[config.mk]
export PLATFORM = ihp-sg13g2
export DESIGN_NAME = dti_condis_responder
export DESIGN_NICKNAME = d
export VERILOG_FILES = /design/src/rtl/dti_pack.sv /design/src/rtl/dti_condis_entry.sv /design/src/rtl/dti_condis_responder.sv
export SDC_FILE = /design/constraint.sdc
export NUM_CORES = 1
export LEC_CHECK = 0
export CAP_MARGIN = 40
export CORE_UTILIZATION = 55
export CTS_CLUSTER_SIZE = 5
export DETAILED_ROUTE_END_ITERATION = 10
export DONT_BUFFER_PORTS = 1
export GPL_TIMING_DRIVEN = 1
export PLACE_DENSITY_LB_ADDON = 0.05
export SLEW_MARGIN = 10
export SYNTH_ARGS = -nofsm -noshare
export SYNTH_HDL_FRONTEND = slang
export SYNTH_SLANG_ARGS = --single-unit
[constraint.sdc]
create_clock -name clk -period 1.6 [get_ports clk]
set_input_delay 0.08 -clock clk [delete_from_list [all_inputs] [get_ports clk]]
set_output_delay 0.08 -clock clk [all_outputs]
set_load 0.03 [all_outputs]
[src/rtl/dti_pack.sv]
// dti_pack: shared types, field positions and helpers for the DTI
// connect/disconnect responder. The optional error-reporting ports
// (err_pulse, err_cnt) are enabled with the DTI_CONDIS_ERR_EN macro.
package dti_pack;

  localparam int AXIS_DATA_WIDTH = 32;
  localparam int TBU_NUM_WIDTH   = 6;

  // Message field positions, shared by request and ack.
  localparam int MSG_TYPE_LSB = 0;
  localparam int MSG_TYPE_W   = 4;
  localparam int STATE_BIT    = 4;
  localparam int TBU_ID_LSB   = 8;
  localparam int TOK_LSB      = 16;
  localparam int TOK_W        = 8;

  typedef enum logic [1:0] {
    ENTRY_IDLE         = 2'd0,
    ENTRY_CONNECTED    = 2'd1,
    ENTRY_TRANSACTION  = 2'd2,
    ENTRY_DISCONNECTED = 2'd3
  } entry_state_t;

  typedef enum logic [3:0] {
    DTI_TBU_CONDIS_REQ = 4'h0
  } s_msg_type_t;

  typedef enum logic [3:0] {
    DTI_TBU_CONDIS_ACK = 4'h0
  } m_msg_type_t;

  // Build an ack word; every bit outside the named fields is zero.
  function automatic logic [AXIS_DATA_WIDTH-1:0] make_ack(
    input logic                     st,
    input logic [TBU_NUM_WIDTH-1:0] id,
    input logic [TOK_W-1:0]         gnt
  );
    logic [AXIS_DATA_WIDTH-1:0] d;
    d                              = '0;
    d[MSG_TYPE_LSB +: MSG_TYPE_W]  = DTI_TBU_CONDIS_ACK;
    d[STATE_BIT]                   = st;
    d[TBU_ID_LSB +: TBU_NUM_WIDTH] = id;
    d[TOK_LSB +: TOK_W]            = gnt;
    return d;
  endfunction

endpackage

[src/rtl/dti_condis_entry.sv]
// dti_condis_entry: connection state of a single TBU. Connect and
// disconnect completion are driven by the responder's ack handshake;
// CONNECTED/TRANSACTION follow the TBU's busy flag every cycle.
module dti_condis_entry
  import dti_pack::*;
(
  input  logic         clk,
  input  logic         rst_n,
  input  logic         i_busy,
  input  logic         i_disconnect,
  input  logic         i_ack_connect,
  input  logic         i_ack_disconnect,
  output entry_state_t o_state,
  output logic         o_connected
);

  entry_state_t r_state;

  // Per-entry state machine; disconnect wins over busy tracking.
  // NOTE: state registers use non-blocking assignments and an async
  // active-low reset so every flop updates together on the clock edge.
  always_ff @(posedge clk or negedge rst_n) begin
    if (!rst_n) begin
      r_state <= ENTRY_IDLE;
    end else begin
      case (r_state)
        ENTRY_IDLE: begin
          if (i_ack_connect) r_state <= ENTRY_CONNECTED;
        end
        ENTRY_CONNECTED: begin
          if (i_disconnect) r_state <= ENTRY_DISCONNECTED;
          else if (i_busy)  r_state <= ENTRY_TRANSACTION;
        end
        ENTRY_TRANSACTION: begin
          if (i_disconnect) r_state <= ENTRY_DISCONNECTED;
          else if (!i_busy) r_state <= ENTRY_CONNECTED;
        end
        ENTRY_DISCONNECTED: begin
          if (i_ack_disconnect) r_state <= ENTRY_IDLE;
        end
        default: r_state <= ENTRY_IDLE;
      endcase
    end
  end

  assign o_state     = r_state;
  assign o_connected = (r_state == ENTRY_CONNECTED) ||
                       (r_state == ENTRY_TRANSACTION);

endmodule

[src/rtl/dti_condis_responder.sv]
// dti_condis_responder: accepts DTI TBU connect/disconnect requests one at
// a time, tracks per-TBU connection state and returns acks. Define
// DTI_CONDIS_ERR_EN to add err_pulse / err_cnt reporting of illegal requests.
module dti_condis_responder
  import dti_pack::*;
#(
  parameter int TBU_NUM     = 2,
  parameter int TOK_GNT_MAX = 8
) (
  input  logic                       clk,
  input  logic                       rst_n,
  input  logic                       s_axis_tvalid,
  output logic                       s_axis_tready,
  input  logic [AXIS_DATA_WIDTH-1:0] s_axis_tdata,
  output logic                       m_axis_tvalid,
  input  logic                       m_axis_tready,
  output logic [AXIS_DATA_WIDTH-1:0] m_axis_tdata,
  input  logic [TBU_NUM-1:0]         tbu_busy,
  output logic [TBU_NUM-1:0]         tbu_connected
`ifdef DTI_CONDIS_ERR_EN
  ,
  output logic                       err_pulse,
  output logic [7:0]                 err_cnt
`endif
);

  localparam logic [TBU_NUM_WIDTH:0] ID_LIMIT = (TBU_NUM_WIDTH + 1)'(TBU_NUM);
  localparam logic [TOK_W-1:0]       GNT_MAX  = TOK_W'(TOK_GNT_MAX);

  logic                       r_pending;
  logic                       r_pend_disc;
  logic                       r_pend_grant;
  logic [TBU_NUM_WIDTH-1:0]   r_pend_id;
  logic                       r_mvalid;
  logic [AXIS_DATA_WIDTH-1:0] r_mdata;

  entry_state_t w_state [TBU_NUM];
  entry_state_t w_req_state;
  entry_state_t w_pend_state;
  logic         w_pend_busy;

  // Request decode.
  logic [MSG_TYPE_W-1:0]    w_msg_type;
  logic                     w_req_conn;
  logic [TBU_NUM_WIDTH-1:0] w_req_id;
  logic [TOK_W-1:0]         w_tok_req;
  logic [TOK_W-1:0]         w_tok_gnt;
  logic                     w_grant;
  logic                     w_id_ok;
  logic                     w_legal;
  logic                     w_accept;
  logic                     w_ack_hs;
  logic                     w_unused_bits;

  assign w_msg_type = s_axis_tdata[MSG_TYPE_LSB +: MSG_TYPE_W];
  assign w_req_conn = s_axis_tdata[STATE_BIT];
  assign w_req_id   = s_axis_tdata[TBU_ID_LSB +: TBU_NUM_WIDTH];
  assign w_tok_req  = s_axis_tdata[TOK_LSB +: TOK_W];
  assign w_tok_gnt  = (w_tok_req > GNT_MAX) ? GNT_MAX : w_tok_req;
  assign w_grant    = w_req_conn && (w_tok_req != '0);
  assign w_id_ok    = {1'b0, w_req_id} < ID_LIMIT;

  assign w_unused_bits = ^{s_axis_tdata[7:5], s_axis_tdata[15:14],
                           s_axis_tdata[AXIS_DATA_WIDTH-1:24]};

  // Look up the state of the requested entry and of the pending entry.
  // NOTE: every signal gets a default before the loop so no latch is inferred.
  always_comb begin
    w_req_state  = ENTRY_IDLE;
    w_pend_state = ENTRY_IDLE;
    w_pend_busy  = 1'b0;
    for (int i = 0; i < TBU_NUM; i++) begin
      if (w_req_id == TBU_NUM_WIDTH'(i)) w_req_state = w_state[i];
      if (r_pend_id == TBU_NUM_WIDTH'(i)) begin
        w_pend_state = w_state[i];
        w_pend_busy  = tbu_busy[i];
      end
    end
  end

  assign w_legal = (w_msg_type == DTI_TBU_CONDIS_REQ) && w_id_ok &&
                   (w_req_conn ? (w_req_state == ENTRY_IDLE)
                               : ((w_req_state == ENTRY_CONNECTED) ||
                                  (w_req_state == ENTRY_TRANSACTION)));

  assign s_axis_tready = !r_pending;
  assign w_accept      = s_axis_tvalid && !r_pending;
  assign w_ack_hs      = r_mvalid && m_axis_tready;

  // Request/ack sequencing: one request in flight, ack held until taken.
  always_ff @(posedge clk or negedge rst_n) begin
    if (!rst_n) begin
      r_pending    <= 1'b0;
      r_pend_disc  <= 1'b0;
      r_pend_grant <= 1'b0;
      r_pend_id    <= '0;
      r_mvalid     <= 1'b0;
      r_mdata      <= '0;
    end else if (w_accept && w_legal) begin
      r_pending    <= 1'b1;
      r_pend_disc  <= !w_req_conn;
      r_pend_grant <= w_grant;
      r_pend_id    <= w_req_id;
      if (w_req_conn) begin
        r_mvalid <= 1'b1;
        r_mdata  <= make_ack(w_grant, w_req_id, w_grant ? w_tok_gnt : '0);
      end
    end else if (r_pending && r_pend_disc && !r_mvalid &&
                 (w_pend_state == ENTRY_DISCONNECTED) && !w_pend_busy) begin
      r_mvalid <= 1'b1;
      r_mdata  <= make_ack(1'b0, r_pend_id, '0);
    end else if (w_ack_hs) begin
      r_mvalid  <= 1'b0;
      r_pending <= 1'b0;
    end
  end

  assign m_axis_tvalid = r_mvalid;
  assign m_axis_tdata  = r_mdata;

  for (genvar g = 0; g < TBU_NUM; g++) begin : g_entry
    localparam logic [TBU_NUM_WIDTH-1:0] ID = TBU_NUM_WIDTH'(g);
    dti_condis_entry u_entry (
      .clk              (clk),
      .rst_n            (rst_n),
      .i_busy           (tbu_busy[g]),
      .i_disconnect     (w_accept && w_legal && !w_req_conn && (w_req_id == ID)),
      .i_ack_connect    (w_ack_hs && r_pend_grant && !r_pend_disc && (r_pend_id == ID)),
      .i_ack_disconnect (w_ack_hs && r_pend_disc && (r_pend_id == ID)),
      .o_state          (w_state[g]),
      .o_connected      (tbu_connected[g])
    );
  end

`ifdef DTI_CONDIS_ERR_EN
  logic       r_err_pulse;
  logic [7:0] r_err_cnt;

  // Pulse and saturating count for each dropped illegal request.
  always_ff @(posedge clk or negedge rst_n) begin
    if (!rst_n) begin
      r_err_pulse <= 1'b0;
      r_err_cnt   <= '0;
    end else begin
      r_err_pulse <= w_accept && !w_legal;
      if (w_accept && !w_legal && (r_err_cnt != 8'hFF)) r_err_cnt <= r_err_cnt + 8'd1;
    end
  end

  assign err_pulse = r_err_pulse;
  assign err_cnt   = r_err_cnt;
`endif

endmodule

==> Yosys cells after proc, flatten, opt, wreduce, memory -nomap -nowiden <==
Index checks and enable logic that the tools add are counted.
{ "totals": {"ff_bits": 46, "latch_bits": 0, "ramBits": 0, "romBits": 0, "input_bits": 38, "out_inout_bits": 36, "elab_cells": 106, "n_memories": 0} }
{ "op_classes": {"addsub": 0, "n_mul": 0, "div_mod_pow": 0, "order_cmp": 2, "eq_ne": 21, "shifts": 0, "n_mux": 32, "bitwise": 0, "reduce_logical": 43} }
{ "ops": {"columns": ["op", "n"], "rows": [
  ["$mux W32", 3],
  ["$mux W2", 16],
  ["$logic_and A1 B1 Y1", 20],
  ["$mux W8", 2],
  ["$pmux W2 S4", 2],
  ["$eq A2 B2 Y1 const B", 6],
  ["$eq A6 B1 Y1 const B", 2],
  ["$logic_not A6 Y1", 2],
  ["$ne A3 B2 Y1 const B", 4],
  ["$mux W1", 9],
  ["$gt A8 B4 Y1 const B", 1],
  ["$ne A2 B1 Y1 const B", 4],
  ["$reduce_and A4 Y1", 2],
  ["$reduce_bool A8 Y1", 1],
  ["$eq A2 B1 Y1 const B", 3],
  ["$logic_not A2 Y1", 3],
  ["$lt A6 B2 Y1 const B", 1],
  ["$reduce_and A2 Y1", 3],
  ["$logic_not A1 Y1", 5],
  ["$logic_not A4 Y1", 1],
  ["$ne A2 B2 Y1 const B", 2],
  ["$reduce_bool A2 Y1", 2],
  ["$logic_or A1 B1 Y1", 3],
  ["$reduce_bool A3 Y1", 1]
]} }

==> Logic depth before layout (Yosys ltp) <==
Gate-level depths: netlist of run 1.
{ "depth": {"depth_word": 12, "ltp_mapped": 7, "ltp_nobuf": 5} }

==> By module <==
Synthesis of run 1 repeated with hierarchy kept, for this count alone.
{ "hier_totals": {"hier_cells": 149, "hier_area_um2": 2449.4} }
{ "modules_own_cells": {"columns": ["module", "n_inst", "cells_each", "area_per_inst_um2", "seq_area_each_um2"], "rows": [
  ["dti_condis_responder", 1, 121, 2006.7, 1028.8],
  ["dti_condis_entry", 2, 14, 221.4, 98.0]
]} }

==> Worst setup path after synthesis of run 1 <==
Ideal clock, no wire load.
{ "synth_path": {"kind": "register -> register", "startpoint": "register r_pending", "endpoint": "register r_mdata[4] (netlist: m_axis_tdata[4])", "setup_ns": 0.119, "arrival_ns": 0.972, "t_required_ns": 1.481, "setup_slack_ns": 0.509, "path_stages_with_launch": 8, "n_path_buf": 2, "synth_period_minus_slack_ns": 1.091, "path_cell_list": "dfrbpq_1 > nor4_2 > and4_1 > nand3_1 > buf_4 > and2_1 > buf_4 > a21o_1"} }
{ "synth_via": {"elab_chain_cells": 6, "elab_cells_between_ends": 11, "cone_classes": "eq/ne (1); mux (1); reduce/logical (9)"} }
{ "synth_rtl": {"columns": ["item", "line_no", "source"], "rows": [
  ["from (decl)", "dti_condis_responder.sv:30", "logic r_pending;"],
  ["from (signal assigned)", "dti_condis_responder.sv:93", "r_pending <= 1'b0;"],
  ["from (signal assigned)", "dti_condis_responder.sv:100", "r_pending <= 1'b1;"],
  ["from (signal assigned)", "dti_condis_responder.sv:114", "r_pending <= 1'b0;"],
  ["$logic_and A1 B1 Y1 (3 in series)", "dti_condis_responder.sv:108", "end else if (r_pending && r_pend_disc && !r_mvalid &&"],
  ["$logic_and A1 B1 Y1", "dti_condis_responder.sv:109", "(w_pend_state == ENTRY_DISCONNECTED) && !w_pend_busy) begin"],
  ["$reduce_bool A2 Y1 (no source line)", null, null],
  ["$reduce_and A2 Y1 (no source line)", null, null],
  ["to (signal assigned)", "dti_condis_responder.sv:106", "r_mdata <= make_ack(w_grant, w_req_id, w_grant ? w_tok_gnt : '0);"],
  ["to (signal assigned)", "dti_condis_responder.sv:111", "r_mdata <= make_ack(1'b0, r_pend_id, '0);"],
  ["to (decl)", "dti_condis_responder.sv:35", "logic [AXIS_DATA_WIDTH-1:0] r_mdata;"]
]} }
Parallel ways exist; a longest one is shown, timed or not.
A chain may end at the register's enable or synchronous reset.

==> Final worst setup path of run 1 <==
{ "layout_path": {"startpoint": "register g_entry[1].u_entry.r_state[1]", "endpoint": "register r_pend_id[0]"} }
{ "layout_via": {"elab_chain_cells": 6, "elab_cells_between_ends": 8, "cone_classes": "eq/ne (2); mux (2); reduce/logical (4)"} }
{ "layout_rtl": {"columns": ["item", "line_no", "source"], "rows": [
  ["from (decl)", "dti_condis_entry.sv:17", "entry_state_t r_state;"],
  ["from (signal assigned)", "dti_condis_entry.sv:24", "r_state <= ENTRY_IDLE;"],
  ["from (signal assigned)", "dti_condis_entry.sv:28", "if (i_ack_connect) r_state <= ENTRY_CONNECTED;"],
  ["from (signal assigned)", "dti_condis_entry.sv:31", "if (i_disconnect) r_state <= ENTRY_DISCONNECTED;"],
  ["$mux W2 *", "dti_condis_responder.sv:73", "if (w_req_id == TBU_NUM_WIDTH'(i)) w_req_state = w_state[i];"],
  ["$eq A2 B1 Y1 or $eq A2 B2 Y1 (tied branches)", "dti_condis_responder.sv:83, dti_condis_responder.sv:84", null],
  ["$logic_or A1 B1 Y1", "dti_condis_responder.sv:83", ": ((w_req_state == ENTRY_CONNECTED) ||"],
  ["$mux W1 *", "dti_condis_responder.sv:82", "(w_req_conn ? (w_req_state == ENTRY_IDLE)"],
  ["$logic_and A1 B1 Y1 *", "dti_condis_responder.sv:81", "assign w_legal = (w_msg_type == DTI_TBU_CONDIS_REQ) && w_id_ok &&"],
  ["$logic_and A1 B1 Y1 *", "dti_condis_responder.sv:99", "end else if (w_accept && w_legal) begin"],
  ["to (signal assigned)", "dti_condis_responder.sv:103", "r_pend_id <= w_req_id;"],
  ["to (decl)", "dti_condis_responder.sv:33", "logic [TBU_NUM_WIDTH-1:0] r_pend_id;"]
]} }
Mark *: on every way between the ends. The rest lies on a longest branch, timed or not.

==> results.md, run 1 <==
Synthesis:
- The cell area that synthesis handed to floorplanning was 2460 um^2.
- The synthesized netlist contains 27 unique library cells.
- Yosys attributes the largest share of cell area to dfrbpq_1, buf_1, o21ai_1, and2_1, nand2_1.
- After synthesis, flip-flops and latches occupy 49.8% of the total area.
- In this run, synthesis produced a sequential element count of 25.
- Summed over all instances, the cell type with the most area after synthesis is dfrbpq_1.
- The cell count after synthesis came out at 155.
- For this run, the number of Yosys warnings is 1.
- A synthesized cell averages 15.9 um^2.
- The portion of synthesized cell area occupied by the leading cell type is 49.8%.

Die:
- The chip width is 102 um.
- The die covers 10400 um^2.
- From bottom edge to top edge, the die measures 102 um.
- The core outline area is 4260 um^2.
- Pin placement for this block handled 74 I/O pins.
- For this configuration, the core starts out at a cell density of 57.8%.
- The flow inserted 0 tap cells.
- The number of placement rows is 17.

Run status:
- The run finished with clean final reports.

Clock network:
- The maximum number of buffers from clock root to sink is 2.
- The H-tree level count is 2.
- The buffers inserted during post-CTS setup optimization is 0.
- For this design, the sink count on the clock tree is 25.
- The CTS tree is done.
- The later pin in the worst-skew pair is clocked with a latency of 210 ps.
- Clock tree synthesis inserted a total of 5 buffers.
- The root buffer cell is buf_2.
- After clock tree synthesis, the clock-pin slew on the worst setup and hold paths is 80 ps.

Global routing:
- The number of global-route vias before repair was 1114.
- The maximum number of pins on one net before global-route repair is 26.
- The wire length of the first global-routing pass is 7.59 mm.
- The global-route congestion overflow total is 0.
- The initial antenna violation count is 0.
- The global router's overall resource usage is 6.79%.

Final layout:
- Counting the fill cells in the layout gives 221.
- The area growth from synthesis to layout is 6.72%.
- In the layout the commonest cells are dfrbpq_1, tielo, o21ai_1, nand2_1, and2_1.
- The number of antenna diodes in the final layout is 0.
- The most common library cell in the layout ignoring fill and taps is dfrbpq_1.
- The area of combinational cells with multiple inputs is 978 um^2.
- Across the whole layout, storage elements account for 1220 um^2.
- Cells with a size suffix above 1 make up 5.23% of the layout.
- In the final design database the tool counted 209 nets.

Detailed routing:
- The total vias in the final route is 1066.
- The detailed router put a total of 2.55 mm of wire on Metal2.
- For this run, the detailed router's first-pass iteration total came to 4.
- The highest metal layer with signal wires is Metal4.
- Summed over all nets, wire length on Metal4 after detailed routing comes to 130 um.
- After detailed routing, the average wire length per cell comes to 29.0 um.
- In the routed layout, each cell is associated on average with a via count of 6.20.
- Wire segments on Metal3 add up to 2.30 mm in the final route.
- In the routed design, unresolved DRC markers number 0.
- Once detail routing completed, the nets flagged for antenna violations numbered 0.
- The final layout contains routed wiring with a total length of 4.98 mm.
- The detailed router finished its first iteration with 73 violations.

Place:
- Detailed placement ended at an HPWL of 3.84 mm.
- The number of buffer cells added on primary ports is 0.
- Timing analysis after detailed placement gives a worst setup slack of 361 ps.
- The weighted congestion at the end of routability-driven global placement is 0.584.

Timing:
- For this run, the top clock speed supported by timing is 0.785 GHz.
- The headroom to the max-slew limit is 89.4%.
- Dividing the final minimum period by the clock period gives 79.6%.
- The final setup skew is 10.0 ps.
- The time the final worst path needs with I/O delays and setup is 1270 ps.
- The final hold violation count is 0.
- In the final timing run, aggregate negative setup slack is 0 ps.
- The setup slack after layout is 326 ps.
- The count of endpoints failing setup in the final report is 0.
- The count of final max-slew check failures is 0.
- For the pin with the worst max-slew slack, the measured transition is 266 ps.
- Setup repair after global routing left no endpoint under its margin.
- The number of max-fanout violations in the final report is 0.

Setup path:
- The critical path goes through xor2_1 > mux2_1 > mux2_1 > nand3_1 > buf_1 > mux2_1.
- In this run the worst path has a maximum fanout of 8.
- STA classifies the critical path endpoint as a register.
- The library cell appearing most often on the critical path is mux2_1.
- Data on the critical path is required at its endpoint by 1700 ps.
- The worst setup path is of the reg -> reg kind.
- On the critical path, the stage with the largest delay is an instance of dfrbpq_1.
- The category of the worst setup path launch point is a register.
- Data on the critical path arrives at its endpoint at 1370 ps.
- The delay of the slowest critical-path stage is 260 ps.
- The cell family contributing the most delay on the critical path is multiplexers.
- The number of buffers and inverters on the critical path is 1.

Power and ir drop:
- In this run the static leakage power is 0.113 uW.
- The maximum ir drop on the vdd rail is 2500 uV.
- Dividing total power by cell area gives a power density of 504 nW/um^2.

Hold path:
- The path category of the worst min-delay check is in -> reg.

Flow run:
- The tool flagged a number of max-cap violations equal to 0.
## layout make-up
cell class | count | share of cell area [%]
multi-input combinational | 95 | 37.3
clock buffer | 5 | 1.73
inverter | 8 | 1.66
tie | 21 | 5.81
sequential | 25 | 46.7
timing repair buffer | 15 | 6.22
clock inverter | 3 | 0.622
## through the flow
stage	cells	hold slack (ps)	utilization (%)	power, uW	instance area (um^2)
after floorplan	175	177	-	1090	2600
after global placement	153	186	57.0	1110	2430
after detailed placement	153	187	57.0	1120	2430
after CTS	166	10.0	60.4	1320	2570
after global routing	172	19.0	61.6	1380	2620
final	172	33.6	61.6	1320	2620
## registers in the layout, summed over array words and instances (netlist names)
name                     count
r_pending                    1
m_axis_tvalid                1
m_axis_tdata                11
r_pend_id                    6
r_pend_disc                  1
g_entry.u_entry.o_state      4
r_pend_grant                 1
## logic make-up after synthesis
kind of cell / after synthesis / share of synthesized area [%]
other: 1 / 0.295
flip-flops: 25 / 49.8
multiplexers: 4 / 3.03
AO/OA/AOI/OAI: 22 / 8.63
buffers and inverters: 34 / 10.1
AND/OR/NAND/NOR: 67 / 26.9
XOR/XNOR: 2 / 1.18
## path summary, 6_finish.rpt
check	startpoint	end	slack, ps	depth (start not counted)
min in group asynchronous	rst_n	g_entry[0].u_entry.o_state[0]	620	3
min	tbu_busy[0]	g_entry[0].u_entry.o_state[1]	30	2
max in group asynchronous	rst_n	m_axis_tdata[11]	830	3
max reg2reg	g_entry[1].u_entry.o_state[1]	r_pend_id[0]	330	6
max	g_entry[1].u_entry.o_state[1]	r_pend_id[0]	330	6
min reg2reg	r_pend_id[4]	r_pend_id[4]	280	1
## per-layer routing
layer | vias up | GRT usage [%]
Metal4 | 0 | 0
Metal1 | 546 | -
Metal3 | 33 | 10.5
Metal5 | - | 0
Metal2 | 487 | 17.6
## report_power, final
| part | internal [uW] | switching, uW |
|---|---|---|
| Combinational | 75.2 | 142 |
| Clock | 68.6 | 134 |
| Sequential | 872 | 31.5 |
| Total | 1020 | 307 |
## synth_stat cells
cell type  count
nor3_1         4
a21oi_1        3
nand2_1       14
buf_2          1
nand3_1        9
o21ai_1       15
a21o_1         3
and2_1        12
tielo          1
nand3b_1       2
nor2b_1        4
mux2_1         3
xor2_1         2
nand2b_1       1
dfrbpq_1      25
a22oi_1        1
buf_4          2
mux2_2         1
inv_1          8
buf_1         23
and4_1         3
or2_1          1
nand4_1        6
or4_1          2
nor2_1         4
nor4_2         3
nor4_1         2
## timing repair
item,CTS,global route
gates resized for setup,0,0
setup endpoints to repair,0,0
endpoints found under the hold margin,29,1
hold buffers,5,1
No activity file was read; power rests on OpenSTA's default activity.
==> inputs of run 2 (changes only) <==
- ABC_AREA: unset -> 1
- clock period: 1.6 -> 1.1 ns (I/O delays scaled with it)
==> results.md, run 2 <==
Timing:
- The final period utilization is 120%.
- The time the final worst path needs with I/O delays and setup is 1320 ps.
- The number of max-fanout violations in the final report is 0.
- Headroom to the max-slew limit came out at 91.4%.
- The final setup skew is 9.55 ps.
- Timing would allow up to 0.760 GHz.
- The final hold violation count is 0.
- The count of final max-slew check failures is 0.
- For the pin with the worst max-slew slack, the measured transition is 216 ps.
- Setup repair after global routing could not meet its margin everywhere.
- Setup violations remaining at the end of the flow were counted as 19.
- After layout, the worst setup slack is -216 ps.

Final layout:
- The final layout net count is 288.
- The non-filler instance count after layout is 251.
- Compared with the post-synthesis result, the final layout area differs by 26.2%.
- The number of flip-flops in the largest register is 11.
- The layout has 203 filler cells.
- The fraction of final layout cells sized beyond drive strength 1 is 25.5%.
- The count of inserted antenna diode cells is 0.
- In the layout the commonest cells are nand2_1, buf_1, dfrbpq_1, tielo, nand2_2.
- Once layout is done, the placed cells without fillers occupy 3330 um^2.
- The most common library cell in the layout ignoring fill and taps is nand2_1.

Run status:
- The checks that failed: negative setup slack.
- The flow ran to the end, but the final reports show violations.

Clock network:
- The H-tree level count is 2.
- The root buffer cell chosen for the clock tree is buf_2.
- For this design, the sink count on the clock tree is 25.
- At the later pin of the worst-skew pair, clock insertion delay measures 210 ps.
- The total CTS buffers is 5.
- The CTS tree is done.
- The clock-pin slew of the registers on the worst-case setup and hold paths is 80 ps.
- The maximum number of buffers from clock root to sink is 2.

Die:
- The number of tap instances is 0.
- The total area inside the core boundary comes to 4410 um^2.
- The die area is 10900 um^2.
- Measured along the x axis, the die boundary spans 104 um.
- The floorplan step set the die height to 104 um.
- The number of placement rows is 17.
- In this run the count of I/O pins placed on the die edge is 74.
- Once the floorplan was initialized, standard cells occupied 59.8% of the core.

Detailed routing:
- After detailed routing, the number of vias per cell comes to 5.53.
- The total vias in the final route is 1387.
- The remaining number of nets flagged by the antenna check after routing is 0.
- The number of iterations in the first detailed-routing pass is 4.
- After detailed routing, the total wire length is 5.98 mm.
- The initial detailed-routing violation count is 68.
- The mean routed wirelength per cell is 23.8 um.
- For this run, design rule violations remaining after detail routing come to 0.

Synthesis:
- The most repeated cell in the gate-level netlist after synthesis is nand2_1.
- For this run, the number of Yosys warnings is 1.
- The synthesized area per cell is 13.4 um^2.
- The biggest area contributor in the post-synthesis netlist is dfrbpq_1.
- Sorting the synthesized cells by area gives the leading types as dfrbpq_1, nand2_1, buf_1, inv_1, nand3_1.
- After synthesis, flip-flops and latches occupy 46.4% of the total area.
- In the synthesized netlist, the cells that appear most often are nand2_1, dfrbpq_1, buf_1.
- The combined area of all synthesized cells is 2640 um^2.
- The flip-flop cell with the highest count after synthesis is dfrbpq_1.
- The portion of synthesized cell area occupied by the leading cell type is 46.4%.
- Counting every instance in the synthesized netlist gives 197.
- The post-synthesis cell type count is 24.
- The register bit count reported by yosys is 25.

Setup path:
- Along the worst path, the maximum fanout reaches 3.
- The signal on the critical path passes through inv_4 > nand3_1 > nor4_2 > nand3_1 > nor2b_2 > buf_2 > inv_4 > nand2_2 > buf_1 > buf_1 > nand2_1.
- The highest-delay cell along the critical path is dfrbpq_2.
- On the worst path, the slowest cell contributes a delay of 220 ps.
- The worst setup slack for register-to-register paths is -220 ps.
- The setup path with the least slack is of type reg -> reg.
- The required time of the worst setup path is 1200 ps.
- The worst setup path is launched from a register.
- The worst setup path is captured at a register.
- The arrival time at the worst endpoint is 1410 ps.

Power and ir drop:
- In this run the power density over the cells is 565 nW/um^2.
- In this run the static leakage power is 0.0873 uW.
- The completed layout was analyzed and its total power is 1880 uW.
- VDD sags by at most 5240 uV.

Place:
- Summing all placed instances gives a cell area of 2870 um^2.
- At the end of routability-driven placement, the weighted congestion stood at 0.587.
- Including well taps, the total number of placed cells is 224.
- At the placement stage, the worst setup path has a slack of -153 ps.
- Port buffering added 0 buffers.
- Detailed placement ended at an HPWL of 4.33 mm.

Global routing:
- The number of global-route vias before repair came to 1386.
- The wire length of the first global-routing pass is 8.72 mm.
- The global router's overall resource usage is 7.36%.
- Entering global routing, the biggest net connects 26 pins.
- The initial antenna violation count is 0.
- The global-route congestion overflow total is 0.

Flow run:
- Max-cap violations in this run came to 0.

Hold path:
- The worst hold path belongs to the class in -> reg.
-- run 2: changes by cell type after synthesis, sizes merged, moves of 4 or more --
cell and change:
mux2 -4, and2 -12, o21ai -6, nand2 +37
inv +13, nand2b +5, nor2b +8, nor2 +9
-- run 2: final cells by class --
cell class / instances / area [um^2] / area share (%)
clock inverters: 3 / 16.3 / 0.490
inverters: 21 / 134 / 4.03
clock buffers: 5 / 45.4 / 1.36
repair buffers: 49 / 497 / 14.9
multi-input cells: 127 / 1260 / 37.8
tie cells: 21 / 152 / 4.58
flip-flops and latches: 25 / 1230 / 36.8
-- run 2: path summary, 6_finish.rpt --
| path | startpoint | to | cells after the start |
|---|---|---|---|
| setup reg to reg | r_pending | m_axis_tvalid | 11 |
| setup / recovery | r_pending | m_axis_tvalid | 11 |
| hold / removal | m_axis_tready | r_pending | 3 |
| hold reg to reg | r_pend_id[4] | r_pend_id[4] | 1 |
| max in group asynchronous | rst_n | r_pend_id[1] | 4 |
| min in group asynchronous | rst_n | g_entry[0].u_entry.o_state[0] | 2 |
-- run 2: stage by stage --
| step | utilization [%] | TNS [ps] | hold WS, ps |
|---|---|---|---|
| after global placement | 65.0 | -1220 | 161 |
| after global routing | 75.5 | -5680 | 61.1 |
| after floorplan | - | -865 | 152 |
| final | 75.5 | -2460 | 61.6 |
| after detailed placement | 65.0 | -2360 | 164 |
| after CTS | 69.8 | -1750 | 9.86 |
-- run 2: cells by family (layout without fill, tap and decap cells) --
group | count (synthesis) | in the layout | share of synthesized area (%)
and+or+nand+nor | 108 | 108 | 35.6
other | 1 | 21 | 0.275
buffers and inverters | 44 | 78 | 10.7
AOI/OAI and AO/OA | 19 | 19 | 7.01
DFF | 25 | 25 | 46.4
-- run 2: what timing repair did --
| item | CTS | global route |
|---|---|---|
| pin swaps | 7 | 13 |
| endpoints found under the setup margin | 23 | 26 |
| hold buffers | 5 | 1 |
| setup buffers | 4 | 10 |
| endpoints found under the hold margin | 29 | 1 |
| resized for setup | 12 | 34 |
-- run 2: critical path, delay by kind of cell, from the launching register on --
family / cells / cell delay, ps
simple gates: 6 / 630
buf+inv: 5 / 370
flops: 1 / 220
-- run 2: metal layers --
| layer | global-route usage [%] | up-vias | wire length (um) |
|---|---|---|---|
| Metal1 | - | 719 | - |
| Metal2 | 18.9 | 622 | 3270 |
| Metal3 | 11.4 | 46 | 2500 |
| Metal4 | 0 | 0 | 220 |
| Metal5 | 0 | - | 0 |
-- run 2: where the power goes --
| group | internal [uW] | switching, uW |
|---|---|---|
| Combinational | 106 | 238 |
| Clock | 99.8 | 194 |
| Sequential | 1230 | 11.2 |
| Total | 1440 | 443 |
==> inputs of run 3 (changes only) <==
- REMOVE_ABC_BUFFERS: unset -> 1
- SYNTH_HIERARCHICAL: unset -> 1
==> results.md, run 3 <==
Final layout:
- Of the cells placed in the final design, the portion with a size suffix greater than 1 is 27.7%.
- The final layout net count is 304.
- The area of combinational cells with multiple inputs is 1230 um^2.
- In the layout the commonest cells are buf_1, inv_1, tielo, dfrbpq_1, nand2_2.
- The layout overhead on the synthesized area is 27.6%.
- The most common library cell in the layout ignoring fill and taps is buf_1.
- The final-layout fill cell count is 222.
- The count of inserted antenna diode cells is 0.
- The number of flip-flops in the largest register is 11.
- After routing the design area is 3420 um^2.
- The combined flip-flop and latch cell area is 1230 um^2.

Timing:
- Setup violations remaining at the end of the flow were counted as 18.
- For this run, the top clock speed supported by timing is 0.742 GHz.
- Setup slack on the critical path of the routed design comes to -247 ps.
- The headroom to the max-slew limit is 90.7%.
- The count of final max-slew check failures was 0.
- The worst-case hold slack is 37.4 ps.
- The time the final worst path needs with I/O delays and setup is 1350 ps.
- For the pin with the worst max-slew slack, the measured transition is 234 ps.
- The final hold violation count is 0.
- Setup repair after global routing could not meet its margin everywhere.
- The number of max-fanout violations in the final report came to 0.
- The final setup skew is 2.68 ps.
- The final period utilization is 122%.

Setup path:
- The buffering stage count on the worst path with inverters included is 2.
- By instance count, the cell type seen most on the critical path is nand3_1.
- STA classifies the critical path startpoint as a register.
- In this run the worst path has a maximum fanout of 3.
- The critical path goes through nand4_1 > nand2_1 > nand3_1 > nand2_2 > nand3_1 > buf_1 > nor3_2 > inv_2 > o21ai_1 > nand3_1 > nand2_1.
- At the worst endpoint, the arrival time is 1430 ps.
- For this design, the slowest cell found on the critical path is dfrbpq_2.
- The delay of the slowest critical-path stage is 220 ps.
- For the worst setup path, the data required time is 1180 ps.
- The kind of end point of the critical path is a register.
- The critical path in this run is classified as reg -> reg.
- The category of cells accounting for the largest share of critical-path delay is simple AND/OR/NAND/NOR gates.

Die:
- The initial utilization of the core area, before any placement, comes to 56.9%.
- The number of top-level design ports is 74.
- The die span in y is 105 um.
- The die covers 11000 um^2.
- The core outline area is 4700 um^2.
- The number of placement rows is 18.
- The chip width is 105 um.
- The flow inserted 0 tap cells.

Synthesis:
- Dividing the synthesized area by the synthesized cell count gives 13.3 um^2.
- Sequential elements use 45.7% of the synthesized area.
- Synthesis handed over a netlist of 202 instances.
- Of the post-synthesis cell area, the dominant cell type holds 45.7%.
- Synthesis inferred 25 register bits.
- The synthesized netlist occupies a cell area of 2680 um^2.
- The flip-flop cell with the highest count after synthesis is dfrbpq_1.
- By area the synthesized netlist is led by dfrbpq_1, nand2_1, nand3_1, buf_1, inv_1.
- The largest total area in the synthesized netlist belongs to dfrbpq_1.
- In this run, distinct cell masters in the synthesized netlist total 22.
- After synthesis, the most frequently instantiated cells are inv_1, nand2_1, dfrbpq_1.
- The yosys synthesis warning count is 5.

Flow run:
- Max-cap violations in this run came to 0.

Place:
- After detailed placement, the total cell area comes to 2910 um^2.
- The number of buffer cells added on primary ports is 0.
- Routability-driven placement finished with a final weighted congestion of 0.589.
- Detailed placement finished with a half-perimeter wire length of 4.40 mm.
- The post-place setup slack is -225 ps.

Global routing:
- The number of global-route vias before repair was 1468.
- After global routing the overflow that remains totals 0.
- The maximum number of pins on one net before global-route repair is 26.
- The initial antenna violation count is 0.
- The first global-routing pass estimated 9.00 mm of wire.
- The global router's overall resource usage is 7.38%.

Detailed routing:
- Detailed routing placed a total of 171 um of wire on Metal4.
- The wire length on Metal3 is 2.71 mm.
- The remaining number of nets flagged by the antenna check after routing is 0.
- Dividing the detail-routed wire length by the instance count gives 22.8 um.
- Using the TritonRoute via totals, the vias-per-cell ratio works out to 5.43.
- The number of iterations in the first detailed-routing pass is 4.
- The routed layout has 1449 vias.
- The post-route Metal2 wirelength is 3.19 mm.
- The initial detailed-routing violation count is 96.
- The wire length reported by the detailed router is 6.08 mm.
- In the routed design, unresolved DRC markers number 0.

Clock network:
- The clock-pin slew of the registers on the worst-case setup and hold paths is 70 ps.
- The total CTS buffers is 5.
- The insertion delay of the later-clocked pin in the worst-skew pair is 200 ps.
- TritonCTS built the clock tree.
- No sink is reached through more buffers than the 2 on the longest clock path.
- The clock drives 25 sinks.
- CTS placed an instance of buf_2 at the clock tree root.
- The H-tree level count is 2.

Run status:
- The flow ran to the end, but the final reports show violations.
- The final reports fail on negative setup slack.

Power and ir drop:
- For this design the ratio of total power to cell area is 467 nW/um^2.
- The static leakage is 0.0996 uW.
- VDD sags by at most 5250 uV.

Hold path:
- In this run the worst hold path is classified as in -> reg.
[run 3: stage by stage]
stage | power (uW) | util, % | std cells | setup TNS, ps
floorplan | 1290 | - | 200 | -887
global placement | 1300 | 61.9 | 236 | -1380
detailed placement | 1300 | 61.9 | 236 | -2050
CTS | 1590 | 68.4 | 259 | -2880
global route | 1650 | 72.7 | 267 | -4540
finish | 1600 | 72.7 | 267 | -2730
[run 3: layout make-up]
cell class | instances | area share (%)
inverter | 32 | 6.16
timing repair buffer | 59 | 15.4
clock buffer | 5 | 1.33
clock inverter | 3 | 0.478
multi-input combinational | 122 | 36.1
tie | 21 | 4.46
sequential | 25 | 36.0
[run 3: timing repair]
action / 4_1_cts / 5_1_grt
endpoints found under the hold margin: 28 / 1
setup buffers: 11 / 22
hold buffers: 4 / 1
pin swaps: 21 / 19
gates resized for setup: 22 / 34
endpoints found under the setup margin: 18 / 33
[run 3: final timing paths]
path / slack, ps / from / cells after the start / to
hold reg to reg: 290 / r_pend_id[2] / 2 / r_pend_id[2]
min in group asynchronous: 420 / rst_n / 1 / r_pend_id[5]
hold / removal: 40 / s_axis_tdata[19] / 3 / m_axis_tdata[16]
max in group asynchronous: 100 / rst_n / 4 / r_pend_disc
setup reg to reg: -250 / g_entry[0].u_entry/o_state[1] / 11 / g_entry[1].u_entry/o_state[0]
setup / recovery: -250 / g_entry[0].u_entry/o_state[1] / 11 / g_entry[1].u_entry/o_state[0]
[run 3: tightest hold or removal path: stages]
cell,delay (ps)
nor2b_1,60
nand3_1,60
o21ai_1,40
[run 3: logic make-up (layout without fill, tap and decap cells)]
group,after synthesis,in the layout,synth area share (%)
simple gates,103,103,33.6
buf+inv,54,99,13.7
flops,25,25,45.7
compound gates,19,19,6.71
other cells,1,21,0.271
[run 3: where the power goes]
| part | internal (uW) | total, uW | switching [uW] |
|---|---|---|---|
| Combinational | 33.0 | 120 | 86.9 |
| Sequential | 1180 | 1190 | 10.3 |
| Clock | 99.5 | 283 | 184 |
| Total | 1320 | 1600 | 281 |
[run 3: per-layer routing]
metal,part of all wire [%],GRT usage (%),vias up
Metal1,-,-,759
Metal2,52,18.7,651
Metal3,45,11.7,37
Metal4,2.8,0,2
Metal5,0.12,0,-
